<file path="src/rtl/stream_demux_n.sv">
// stream_demux_n: registered 1-to-N stream demultiplexer.
// Each output channel owns a one-entry holding register. The target is
// picked from in_sel, or from an internal round-robin pointer when RR_MODE=1.
// A select beyond the last channel is accepted and discarded, which raises
// a one-cycle drop pulse and a sticky err flag.
module stream_demux_n #(
  parameter int WIDTH    = 8,
  parameter int CHANNELS = 4,
  parameter int SEL_W    = 2,
  parameter int RR_MODE  = 0
) (
  input  logic                      clk,
  input  logic                      rst_n,
  input  logic                      en,
  input  logic                      in_valid,
  output logic                      in_ready,
  input  logic [WIDTH-1:0]          in_data,
  input  logic [SEL_W-1:0]          in_sel,
  output logic [CHANNELS-1:0]       out_valid,
  input  logic [CHANNELS-1:0]       out_ready,
  output logic [CHANNELS*WIDTH-1:0] out_data,
  output logic [SEL_W-1:0]          rr_ptr,
  output logic                      drop,
  output logic                      err
);

  logic [CHANNELS-1:0]            valid_q, valid_d;
  logic [CHANNELS-1:0][WIDTH-1:0] data_q, data_d;
  logic [SEL_W-1:0]               rr_q, rr_d;
  logic                           drop_q, drop_d;
  logic                           err_q, err_d;

  logic [SEL_W-1:0]    tgt;
  logic                oor;
  logic                tgt_free;
  logic                accept;
  logic [CHANNELS-1:0] slot_free;
  logic [CHANNELS-1:0] wr;

  // Resolve the target channel and whether it can take a word this cycle.
  always_comb begin
    tgt       = (RR_MODE != 0) ? rr_q : in_sel;
    oor       = (32'(tgt) >= CHANNELS);
    // A slot is free if empty, or if its consumer drains it this cycle.
    slot_free = ~valid_q | out_ready;
    tgt_free  = 1'b0;
    for (int k = 0; k < CHANNELS; k++) begin
      if (32'(tgt) == k) tgt_free = slot_free[k];
    end
  end

  // Out-of-range targets are always accepted so the producer never deadlocks.
  assign in_ready = en & (oor | tgt_free);
  assign accept   = in_valid & in_ready;

  // Next-state: per-channel refill/drain, round-robin advance, drop/err flags.
  always_comb begin
    wr      = '0;
    valid_d = valid_q;
    data_d  = data_q;
    for (int k = 0; k < CHANNELS; k++) begin
      wr[k]      = accept & ~oor & (32'(tgt) == k);
      // Refill wins over drain, so a slot can turn over in a single cycle.
      valid_d[k] = wr[k] | (valid_q[k] & ~out_ready[k]);
      if (wr[k]) data_d[k] = in_data;
    end
    drop_d = accept & oor;
    err_d  = err_q | drop_d;
    rr_d   = rr_q;
    if ((RR_MODE != 0) && accept) begin
      rr_d = (32'(rr_q) >= CHANNELS - 1) ? '0 : rr_q + SEL_W'(1);
    end
  end

  // State registers; reset discards any held words.
  always_ff @(posedge clk or negedge rst_n) begin
    if (!rst_n) begin
      valid_q <= '0;
      data_q  <= '0;
      rr_q    <= '0;
      drop_q  <= 1'b0;
      err_q   <= 1'b0;
    end else begin
      valid_q <= valid_d;
      data_q  <= data_d;
      rr_q    <= rr_d;
      drop_q  <= drop_d;
      err_q   <= err_d;
    end
  end

  assign out_valid = valid_q;
  assign out_data  = data_q;
  assign rr_ptr    = rr_q;
  assign drop      = drop_q;
  assign err       = err_q;

endmodule

</file>
<file path="config.mk">
export PLATFORM = asap7
export DESIGN_NAME = stream_demux_n
export DESIGN_NICKNAME = d
export VERILOG_FILES = /design/src/rtl/stream_demux_n.sv
export SDC_FILE = /design/constraint.sdc
export NUM_CORES = 1
export LEC_CHECK = 0
export BUFFER_PORTS_ARGS = -buffer_cell BUFx2_ASAP7_75t_R
export CORE_MARGIN = 1
export CORE_UTILIZATION = 52
export CORNER = BC
export CTS_CLUSTER_DIAMETER = 20
export DETAILED_ROUTE_END_ITERATION = 8
export GPL_TIMING_DRIVEN = 0
export PLACE_DENSITY = 0.8
export SKIP_CTS_REPAIR_TIMING = 1
export SYNTH_ARGS = -nofsm -noshare
export SYNTH_HDL_FRONTEND = slang
export SYNTH_SLANG_ARGS = --single-unit
</file>
<file path="constraint.sdc">
# times in ps, capacitances in fF
create_clock -name clk -period 170 [get_ports clk]
set_input_delay 34 -clock clk [delete_from_list [all_inputs] [get_ports clk]]
set_output_delay 34 -clock clk [all_outputs]
set_load 0.5 [all_outputs]
</file>
== After elaboration in Yosys (flattened, before gate mapping) ==
Index checks and enable logic that the tools add are counted.

* Register bits: 36
* Bits in latches: 0
* Bits in writable memories: 0
* Memory bits (read-only): 0
* Input bits: 18
* Output and inout port bits: 41
* Memories: 0

* $add $sub $neg: 0
* Multiply operators: 0
* Divide/modulo/power cells: 0
* $lt $le $gt $ge: 0
* Equal/unequal tests: 3
* Shift-type cells: 0
* Mux-type cells: 4
* Bitwise logic cells: 20
* Reduce and logical (&&, ||, !) cells: 1

{| class="wikitable"
|+ Operator list
! kind !! number
|-
| $and A1 B1 Y1 || 10
|-
| $eq A2 B2 Y1 const B || 2
|-
| $mux W1 || 4
|-
| $not A1 Y1 || 4
|-
| $not A4 Y4 || 1
|-
| $or A1 B1 Y1 || 4
|-
| $or A4 B4 Y4 || 1
|-
| $eq A2 B1 Y1 const B || 1
|-
| $logic_not A2 Y1 || 1
|}

== Depth between registers and ports, before layout ==
Gate-level depths: netlist of the first run.

* Word-level depth: 10
* Mapped depth: 5
* Gate-level depth less buffers: 3

== Worst setup path before layout of the first run ==
Ideal clock, no wire load.

* Path kind: register to output
* Start: reg valid_q[0] (netlist: out_valid[0])
* End: out in_ready
* Data arrival time: 122.1 ps
* Data required time: 136.0 ps
* Setup slack: 13.9 ps
* Cell stages (with the launch flop): 5
* Buffers on the path: 1
* Cells stage by stage: DFFASRHQNx1 -> OR2x2 -> BUFx3 -> AO22x1 -> OA211x2

* Cells in the longest elaborated chain, start to end: 7

{| class="wikitable"
|+ Ends and longest elaborated chain
! element !! line !! RTL
|-
| start: declaration || 27 || <nowiki>logic [CHANNELS-1:0] valid_q, valid_d;</nowiki>
|-
| start signal: assignment || 84 || <nowiki>valid_q <= valid_d;</nowiki>
|-
| $not A4 Y4 || 45 || <nowiki>slot_free = ~valid_q | out_ready;</nowiki>
|-
| $or A4 B4 Y4 || 45 ||
|-
| $mux W1 (4 in a row) || 48 || <nowiki>if (32'(tgt) == k) tgt_free = slot_free[k];</nowiki>
|-
| $and A1 B1 Y1 || 53 || <nowiki>assign in_ready = en & (oor | tgt_free);</nowiki>
|-
| end: declaration || 16 || <nowiki>output logic in_ready,</nowiki>
|}

Every way passes these cells.

== Worst setup path in the final report of the first run ==
Ends and elaborated chain as after synthesis.

==> key figures, run 1 <==
Placed design
  • Dpl hpwl: 410.3 um
  • Placed inst area: 33.01 um^2
  • IO Port Bufs: 54
  • Pre-CTS WS: -7.207 ps
  • Global placement routability congestion: between 0.5 and 0.6

Cells and area
  • Layout fillers: around 260
  • Most frequent cells in the layout: BUFx2, INVx1, DFFASRHQNx1, TIEHIx1, OA21x2
  • Final Instance Area: about 34 um^2
  • Share of layout cells above drive strength 1: 38.30%
  • Commonest non-fill, non-tap cell in the layout: BUFx2
  • Area grow syn2layout: 31.97%
  • ANT cells: 0
  • Total Nets Final: roughly 300

Setup path
  • Reg2Reg Depth: 5
  • Worst EP required: 136 ps
  • Worst Setup EP: in_ready
  • Setup crit start kind: register
  • Worst Path Arrival: approximately 160 ps
  • Worst reg2reg endpoint: out_data[1]
  • R2r setup slk: 28 ps
  • CP startpoint: out_valid[0]
  • Critical Path End Type: primary output
  • CP Class: register to primary output
  • R2r startpoint: out_valid[0]
  • Critical Path Fanout Max: 5

Clock network
  • TritonCTS clock tree: done
  • CTS Buffer Depth: 2
  • Clk sinks: 36
  • Clock slew at reported path FFs: 24 ps
  • Num CTS Buffers: 5
  • Max H-tree Level: 2
  • Root Driver: BUFx2
  • Clock Latency Late Sink: 37 ps

STA
  • Clock Skews: roughly 2.5 ps
  • Fmax: 5.081 GHz
  • Final worst slack: -26.82 ps
  • Worst slew pin tran: about 130 ps
  • Worst slew margin: 58.99%
  • Final min period: 196.8 ps
  • RSZ-0062 raised after global routing: yes
  • Final setup vio count: 1
  • Fin. Hold Viols: 0
  • Setup TNS: -26.82 ps
  • Crit share post-route: 115.8%
  • Worst hold slack: around 7.0 ps
  • Pins Over Slew Limit: 0

Power
  • Max rail drop VDD: around 0.0060 V
  • Pwr Density: about 24,000 nW/um^2
  • Tot Pwr: between 0.8 and 0.9 mW
  • P_leak: 15.74 nW

Floorplanning
  • Die Area: around 82 um^2
  • Core ar.: ~47 um^2
  • Ports: 59
  • Core Rows: 25
  • Horiz. Die Dim: roughly 9.1 um
  • Initial Utilization: 54.77%
  • Die height: between 9 and 10 um

Detailed routing
  • Post-Route WL: between 500 and 600 um
  • Final ANT Viol Nets: 0
  • 1st-iter DRT viols: 28
  • WL per Instance: between 1.5 and 2 um
  • Post-route DRC: 0
  • Vias/cell: 6.039
  • DR vias: approximately 2,000
  • First-pass iteration count of the detailed router: 2

Synth
  • #FFs+latches synth: 36
  • Sequential fraction of the synthesis area: between 50% and 60%
  • Asr flop ratio synth: 100.0%
  • Syn Inst Count: 177
  • Yosys warns: 1
  • Synthesized area: between 20 and 30 um^2
  • Cell variety after synth: 21
  • Syn Area/Cell: 0.1466 um^2
  • Synth Flop Type: DFFASRHQNx1

Outcome
  • Status: complete, but fails checks
  • Failing checks: negative setup slack

Global routing
  • Vias in the first global route: 1,854
  • GR Util All Layers: under 10%
  • First-pass GRT wire length: 849 um
  • Largest net degree at the start of global routing: 37
  • GRT overflow: 0

Min path
  • Hold WC Path Type: primary input to async pin

Run
  • Max-Cap Viols: 0
Yosys cell counts (2+ instances only):
library cell	number	share of area, %
OA211x2	2	0.90
NAND2x1	2	0.67
DFFASRHQNx1	36	53
NOR2x1	3	1.0
OR5x1	16	7.2
OA21x2	17	6.7
BUFx3	3	1.0
INVx1	41	6.9
OR2x2	5	1.7
AND4x1	10	3.9
BUFx6f	3	1.7
BUFx2	6	1.7
AOI21x1	10	4.5
AND2x4	2	1.1
AO21x1	15	5.1
per-layer routing:
layer	wire, um	global-route usage (%)	vias up
M3	253	16.00	150
M1	-	-	761
M5	31	3.193	2
M4	84	4.137	36
M7	0	0	-
M6	0	0	0
M2	176	18.64	1056
cell type report:
class                   instances  area (um^2)  share of cell area (%)
repair buffers                 60        4.476                   13.07
plain buffers                  12        1.312                   3.831
tie cells                      40        1.750                   5.109
multi-input cells              85        9.127                   26.65
well taps                      50        1.458                   4.257
flip-flops and latches         36        13.65                   39.85
inverters                      41        1.793                   5.236
clock buffers                   8       0.6853                   2.001
logic make-up after synthesis:
family          after synthesis  share of synthesized area, %
compound gates               45                         17.64
buf+inv                      54                         12.30
flops                        36                         52.58
other cells                   2                        0.3371
simple gates                 40                         17.13
how the worst min path moves through the flow:
stage,from,to,slack (ps),cells after the start
after floorplan,rst_n,out_data[0],17,0
after global routing,in_data[7],out_data[31],9,2
after detailed placement,out_data[0],out_data[0],40,1
after CTS,in_data[7],out_data[31],11,2
after global placement,out_data[0],out_data[0],40,1
final,rst_n,out_data[30],7,1
power breakdown:
group	total [mW]	switching [mW]	internal (mW)
Clock	0.183	0.102	0.0809
Sequential	0.392	0.0309	0.361
Combinational	0.264	0.117	0.147
Total	0.838	0.249	0.589
flip-flops by register name, indices dropped and copies added (netlist names):
name       flops
out_data      32
out_valid      4
stage by stage:
stage	std cells	util (%)
after floorplan	215	-
after global placement	319	69.66
after detailed placement	319	69.66
after CTS	327	71.11
after global routing	332	72.28
final	332	72.28
worst max-delay path: stages (launching register included):
cell and delay [ps]:
DFFASRHQNx1 47, OR2x6 24, AO22x2 19, OA211x2 22, BUFx3 13
Note: power is estimated with default switching activity, not from simulation.
==> run 2: changes to the inputs <==
--- a/config.mk
+++ b/config.mk
@@ -6,13 +6,15 @@
 export NUM_CORES = 1
 export LEC_CHECK = 0
 export BUFFER_PORTS_ARGS = -buffer_cell BUFx2_ASAP7_75t_R
+export CELL_PAD_IN_SITES_DETAIL_PLACEMENT = 0
+export CELL_PAD_IN_SITES_GLOBAL_PLACEMENT = 1
 export CORE_MARGIN = 1
-export CORE_UTILIZATION = 52
+export CORE_UTILIZATION = 41
 export CORNER = BC
 export CTS_CLUSTER_DIAMETER = 20
 export DETAILED_ROUTE_END_ITERATION = 8
 export GPL_TIMING_DRIVEN = 0
-export PLACE_DENSITY = 0.8
+export PLACE_DENSITY_LB_ADDON = 0.1
 export SKIP_CTS_REPAIR_TIMING = 1
 export SYNTH_ARGS = -nofsm -noshare
 export SYNTH_HDL_FRONTEND = slang
==> key figures, run 2 (synthesis gave the netlist of run 1 again) <==
Outcome
  • Status: complete, but fails checks
  • Failing checks: negative setup slack

Clock network
  • Clock slew at reported path FFs: 20 ps (-4 ps)
  • TritonCTS clock tree: done
  • CTS Buffer Depth: 2 (unchanged)
  • Root Driver: BUFx2
  • Num CTS Buffers: 5 (unchanged)
  • Clk sinks: 36 (unchanged)
  • Max H-tree Level: 2 (unchanged)
  • Clock Latency Late Sink: 37 ps (about the same)

Setup path
  • Worst EP required: 136 ps (about the same)
  • Crit-path max cell delay: 47 ps (about the same)
  • Worst Path Arrival: 163 ps (about the same)
  • Reg2Reg Depth: 4 (-1)
  • Crit path buffers/inverters: 1 (unchanged)
  • R2r setup slk: 29 ps (about the same)
  • Worst reg2reg endpoint: out_data[8]
  • CP Class: register to primary output
  • CP delay by family, top: flip-flops
  • Critical Path End Type: primary output
  • Critical Path Fanout Max: 6 (+1)
  • Critical-path cell list: OR2x6 -> AO22x2 -> OA211x2 -> BUFx3
  • CP startpoint: out_valid[0]
  • Setup crit start kind: register
  • R2r startpoint: out_valid[1]
  • Stages on the worst setup path: 4 (unchanged)
  • Worst Setup EP: in_ready
  • Slowest cell on crit path: DFFASRHQNx1

STA
  • Crit share post-route: 115.8% (about the same)
  • RSZ-0062 raised after global routing: yes
  • Fmax: 5.082 GHz (about the same)
  • Worst slew margin: 63.38% (+4.4 points)
  • Setup TNS: -26.78 ps (+0.04210 ps)
  • Final setup vio count: 1 (unchanged)
  • Worst hold slack: 13.38 ps (+6.418 ps)
  • Pins Over Slew Limit: 0 (unchanged)
  • Clock Skews: 2.131 ps (-0.3856 ps)
  • Final worst slack: -26.78 ps (+0.04210 ps)
  • Final min period: 196.8 ps (-0.04210 ps)
  • Fin. Hold Viols: 0 (unchanged)
  • Worst slew pin tran: 117.2 ps (-14.03 ps)

Power
  • Max rail drop VDD: 0.003858 V (-36%)
  • Tot Pwr: 0.7889 mW (-5.9%)
  • P_leak: 15.36 nW (-2.4%)
  • Pwr Density: 23,150 nW/um^2 (-5.4%)

Cells and area
  • Most frequent cells in the layout: BUFx2, INVx1, DFFASRHQNx1, TIEHIx1, OA21x2
  • Share of layout cells above drive strength 1: 37.41% (-0.89 points)
  • ANT cells: 0 (unchanged)
  • Total Nets Final: 298 (-0.33%)
  • Commonest non-fill, non-tap cell in the layout: BUFx2
  • Area grow syn2layout: 31.29%
  • Max FFs per register: 32 (unchanged)
  • Layout fillers: 358 (+39%)

Floorplanning
  • Horiz. Die Dim: 9.956 um (+9.8%)
  • Core Rows: 29 (+16%)
  • Die Area: 99.12 um^2 (+21%)
  • Core ar.: 61.73 um^2 (+30%)
  • Initial Utilization: 42.04% (-13 points)
  • Die height: 9.956 um (+9.8%)
  • Ports: 59 (unchanged)

Detailed routing
  • DR vias: 1,958 (-2.3%)
  • WL per Instance: 1.714 um (+4.2%)
  • DRT M2 WL: 199 um (+13%)
  • Final ANT Viol Nets: 0 (unchanged)
  • Post-route DRC: 0 (unchanged)
  • First-pass iteration count of the detailed router: 4 (+2)
  • Vias/cell: 5.827 (-3.5%)
  • Post-Route WL: 576 um (+5.5%)
  • Routed M4 length: 67 um (-20%)
  • 1st-iter DRT viols: 23 (-18%)
  • M3 routed WL: 276 um (+9.1%)

Placed design
  • Pre-CTS WS: -8.780 ps (-1.573 ps)
  • Dpl hpwl: 427.7 um (+4.2%)
  • IO Port Bufs: 54 (unchanged)
  • Global placement routability congestion: 0.5183 (+1.4%)

Run
  • Max-Cap Viols: 0 (unchanged)

Global routing
  • GR Util All Layers: 7.218% (-1.3 points)
  • First-pass GRT wire length: 878 um (+3.4%)
  • Vias in the first global route: 1,851 (-0.16%)
  • GRT overflow: 0 (unchanged)
  • Largest net degree at the start of global routing: 37 (unchanged)

Min path
  • Hold WC Path Type: primary input to register
[run 2: cell types whose count changed in the layout (fill, tap and decap cells not counted)]
cell   change
BUFx2      -2
BUFx3      -1
BUFx8      -1
[run 2: layout make-up]
type | instances | area (um^2) | area share (%)
flip-flops and latches | 36 | 13.65 | 40.05
multi-input cells | 85 | 9.127 | 26.79
repair buffers | 59 | 4.389 | 12.88
inverters | 41 | 1.793 | 5.263
tie cells | 40 | 1.750 | 5.135
well taps | 58 | 1.691 | 4.964
plain buffers | 12 | 1.312 | 3.851
clock buffers | 5 | 0.3645 | 1.070
[run 2: per-layer routing]
metal  vias to the layer above  GRT usage (%)  part of all wire, %
M1                         755              -                    -
M2                        1044          14.99                   35
M3                         121          13.93                   48
M4                          38          3.639                   12
M5                           0          2.934                  5.6
M6                           0              0                    0
M7                           -              0                    0
[run 2: power breakdown]
group,switching [mW],total (mW),internal [mW]
Combinational,0.117,0.264,0.147
Sequential,0.0309,0.392,0.361
Clock,0.0932,0.133,0.0401
Total,0.241,0.789,0.548
[run 2: worst min-delay path by stage]
stage                 startpoint      endpoint  slack (ps)  depth (start not counted)
floorplan                  rst_n   out_data[0]          17                          0
global placement     out_data[0]   out_data[0]          39                          1
detailed placement   out_data[0]   out_data[0]          40                          1
CTS                 out_ready[3]  out_valid[3]          12                          3
global route        out_ready[3]  out_valid[3]          12                          3
finish                in_data[2]  out_data[26]          13                          2
[run 2: through the flow]
step	cells	utilization [%]	instance area, um^2
global route	336	55.20	34.07
floorplan	215	-	27.61
detailed placement	327	53.85	33.24
finish	336	55.20	34.07
global placement	327	53.85	33.24
CTS	332	54.44	33.61
==> run 3: changes to the inputs <==
==> config.mk (replaced) <==
export PLATFORM = asap7
export DESIGN_NAME = stream_demux_n
export DESIGN_NICKNAME = d
export VERILOG_FILES = /design/src/rtl/stream_demux_n.sv
export SDC_FILE = /design/constraint.sdc
export NUM_CORES = 1
export LEC_CHECK = 0
export BUFFER_PORTS_ARGS = -buffer_cell BUFx2_ASAP7_75t_R
export CORE_MARGIN = 2.5
export CORE_UTILIZATION = 52
export CORNER = BC
export CTS_BUF_LIST = BUFx16f_ASAP7_75t_R
export CTS_CLUSTER_DIAMETER = 20
export DETAILED_ROUTE_END_ITERATION = 8
export GPL_TIMING_DRIVEN = 0
export PLACE_DENSITY = 0.8
export SKIP_CTS_REPAIR_TIMING = 1
export SYNTH_ARGS = -nofsm -noshare
export SYNTH_HDL_FRONTEND = slang
export SYNTH_SLANG_ARGS = --single-unit
==> key figures, run 3 (synthesis gave the netlist of run 1 again) <==
STA
  • Worst slew pin tran: 112.9 ps (-4.334 ps)
  • Clock Skews: 1.647 ps (-0.4841 ps)
  • Worst slew margin: 64.73% (+1.4 points)
  • RSZ-0062 raised after global routing: yes
  • Final min period: 188.6 ps (-8.183 ps)
  • Fmax: 5.302 GHz (+4.3%)
  • Fin. Hold Viols: 0 (unchanged)
  • Pins Over Slew Limit: 0 (unchanged)
  • Final setup vio count: 1 (unchanged)
  • Crit share post-route: 110.9% (-4.8 points)
  • Final worst slack: -18.59 ps (+8.183 ps)

Placed design
  • Placed inst area: 33.01 um^2 (-0.70%)
  • Global placement routability congestion: 0.4996 (-3.6%)
  • Dpl hpwl: 506.7 um (+18%)
  • Placed cell count: 319 (-2.4%)
  • IO Port Bufs: 54 (unchanged)

Setup path
  • Critical Path Fanout Max: 7 (+1)
  • R2r setup slk: 31 ps (about the same)
  • Critical Path End Type: primary output
  • Worst reg2reg endpoint: out_data[12]
  • CP Class: register to primary output
  • Worst Path Arrival: 155 ps (-8 ps)
  • R2r startpoint: out_valid[1]
  • Worst EP required: 136 ps (about the same)
  • Critical-path cell list: OR2x6 -> AO22x2 -> OA211x2 -> BUFx3
  • Slowest cell on crit path: DFFASRHQNx1
  • Crit-path max cell delay: 43 ps (-4 ps)
  • Crit path buffers/inverters: 1 (unchanged)
  • Reg2Reg Depth: 4 (unchanged)
  • CP delay by family, top: flip-flops
  • Setup crit start kind: register

Cells and area
  • Most frequent cells in the layout: BUFx2, INVx1, DFFASRHQNx1, TIEHIx1, OA21x2
  • Final Instance Area: 35.14 um^2 (+3.1%)
  • Area grow syn2layout: 35.40%
  • Share of layout cells above drive strength 1: 37.14% (-0.27 points)
  • Max FFs per register: 32 (unchanged)
  • Commonest non-fill, non-tap cell in the layout: BUFx2
  • Layout fillers: 282 (-21%)
  • Final Non-Filler Cells: 330 (-1.8%)
  • Total Nets Final: 297 (-0.34%)
  • ANT cells: 0 (unchanged)

Run
  • Max-Cap Viols: 0 (unchanged)

Global routing
  • Vias in the first global route: 1,857 (+0.32%)
  • First-pass GRT wire length: 995 um (+13%)
  • GR Util All Layers: 5.357% (-1.9 points)
  • GRT overflow: 0 (unchanged)
  • Largest net degree at the start of global routing: 37 (unchanged)

Detailed routing
  • DR vias: 1,994 (+1.8%)
  • Post-route DRC: 0 (unchanged)
  • First-pass iteration count of the detailed router: 2 (-2)
  • 1st-iter DRT viols: 27 (+17%)
  • WL per Instance: 1.982 um (+16%)
  • Final ANT Viol Nets: 0 (unchanged)
  • Post-Route WL: 654 um (+14%)
  • Vias/cell: 6.042 (+3.7%)

Power
  • Tot Pwr: 1.065 mW (+35%)
  • Pwr Density: 30,310 nW/um^2 (+31%)
  • Max rail drop VDD: 0.007721 V (+100%)
  • P_leak: 16.72 nW (+8.8%)

Floorplanning
  • Die Area: 145.5 um^2 (+47%)
  • Ports: 59 (unchanged)
  • Horiz. Die Dim: 12.06 um (+21%)
  • Core Rows: 25 (-14%)
  • Core ar.: 47.39 um^2 (-23%)
  • Initial Utilization: 54.77% (+13 points)
  • Die height: 12.06 um (+21%)

Clock network
  • TritonCTS clock tree: done
  • Root Driver: BUFx16f
  • Clock Latency Late Sink: 31 ps (-6 ps)
  • Max H-tree Level: 2 (unchanged)
  • Clock slew at reported path FFs: 8 ps (-12 ps)
  • Clk sinks: 36 (unchanged)
  • Num CTS Buffers: 5 (unchanged)
  • CTS Buffer Depth: 2 (unchanged)

Min path
  • Worst hold start: out_ready[3]
  • Worst hold endpoint: out_valid[3]
  • Worst Hold Path Cells: 3 (+1)
  • Hold WC Path Type: primary input to register

Outcome
  • Status: complete, but fails checks
  • Failing checks: negative setup slack
run 3: cell count changes in the layout (fill, tap and decap cells not counted):
| cell | before | now |
|---|---|---|
| BUFx16f | 0 | 5 |
| BUFx3 | 8 | 7 |
| BUFx2 | 64 | 59 |
| INVx1 | 41 | 43 |
| INVx2 | 0 | 1 |
run 3: power by group:
group	switching [mW]	internal, mW
Clock	0.131	0.272
Combinational	0.120	0.146
Sequential	0.0312	0.365
Total	0.282	0.783
run 3: cell type report:
| class | instances | area [um^2] | share of cell area [%] |
|---|---|---|---|
| Timing Repair Buffer | 58 | 4.301 | 12.24 |
| Tap cell | 50 | 1.458 | 4.149 |
| Inverter | 41 | 1.793 | 5.104 |
| Multi-Input combinational cell | 85 | 9.127 | 25.98 |
| Sequential cell | 36 | 13.65 | 38.84 |
| Clock inverter | 3 | 0.1458 | 0.4149 |
| Clock buffer | 5 | 1.604 | 4.564 |
| Tie cell | 40 | 1.750 | 4.979 |
| Buffer | 12 | 1.312 | 3.734 |
run 3: worst max-delay path by stage:
stage	startpoint	to	slack (ps)	cells past startpoint
after CTS	out_valid[0]	in_ready	-39	5
after detailed placement	out_ready[0]	in_ready	-7	6
after global placement	out_ready[0]	in_ready	-7	6
after floorplan	out_valid[0]	in_ready	14	4
final	out_valid[0]	in_ready	-19	4
after global routing	out_valid[0]	in_ready	-23	4
run 3: tightest hold or removal path: stages:
cell    delay (ps)
BUFx2           12
INVx1            5
AO21x1          13
run 3: stage by stage:
stage | setup WS, ps | util [%] | setup TNS, ps | hold slack (ps)
after floorplan | 13.89 | - | 0 | 17.10
after global placement | -6.931 | 69.66 | -6.931 | 39.53
final | -18.59 | 74.15 | -18.59 | 22.16
after global routing | -22.99 | 74.15 | -22.99 | 21.17
after detailed placement | -7.029 | 69.66 | -7.029 | 39.61
after CTS | -38.99 | 73.35 | -38.99 | 21.16
run 3: per-layer routing:
| metal | wire [um] | vias to the layer above | GRT usage, % |
|---|---|---|---|
| M3 | 290 | 146 | 9.701 |
| M7 | 0 | - | 0 |
| M2 | 215 | 1048 | 10.29 |
| M5 | 44 | 2 | 2.510 |
| M1 | - | 757 | - |
| M6 | 0 | 0 | 0 |
| M4 | 104 | 41 | 4.000 |
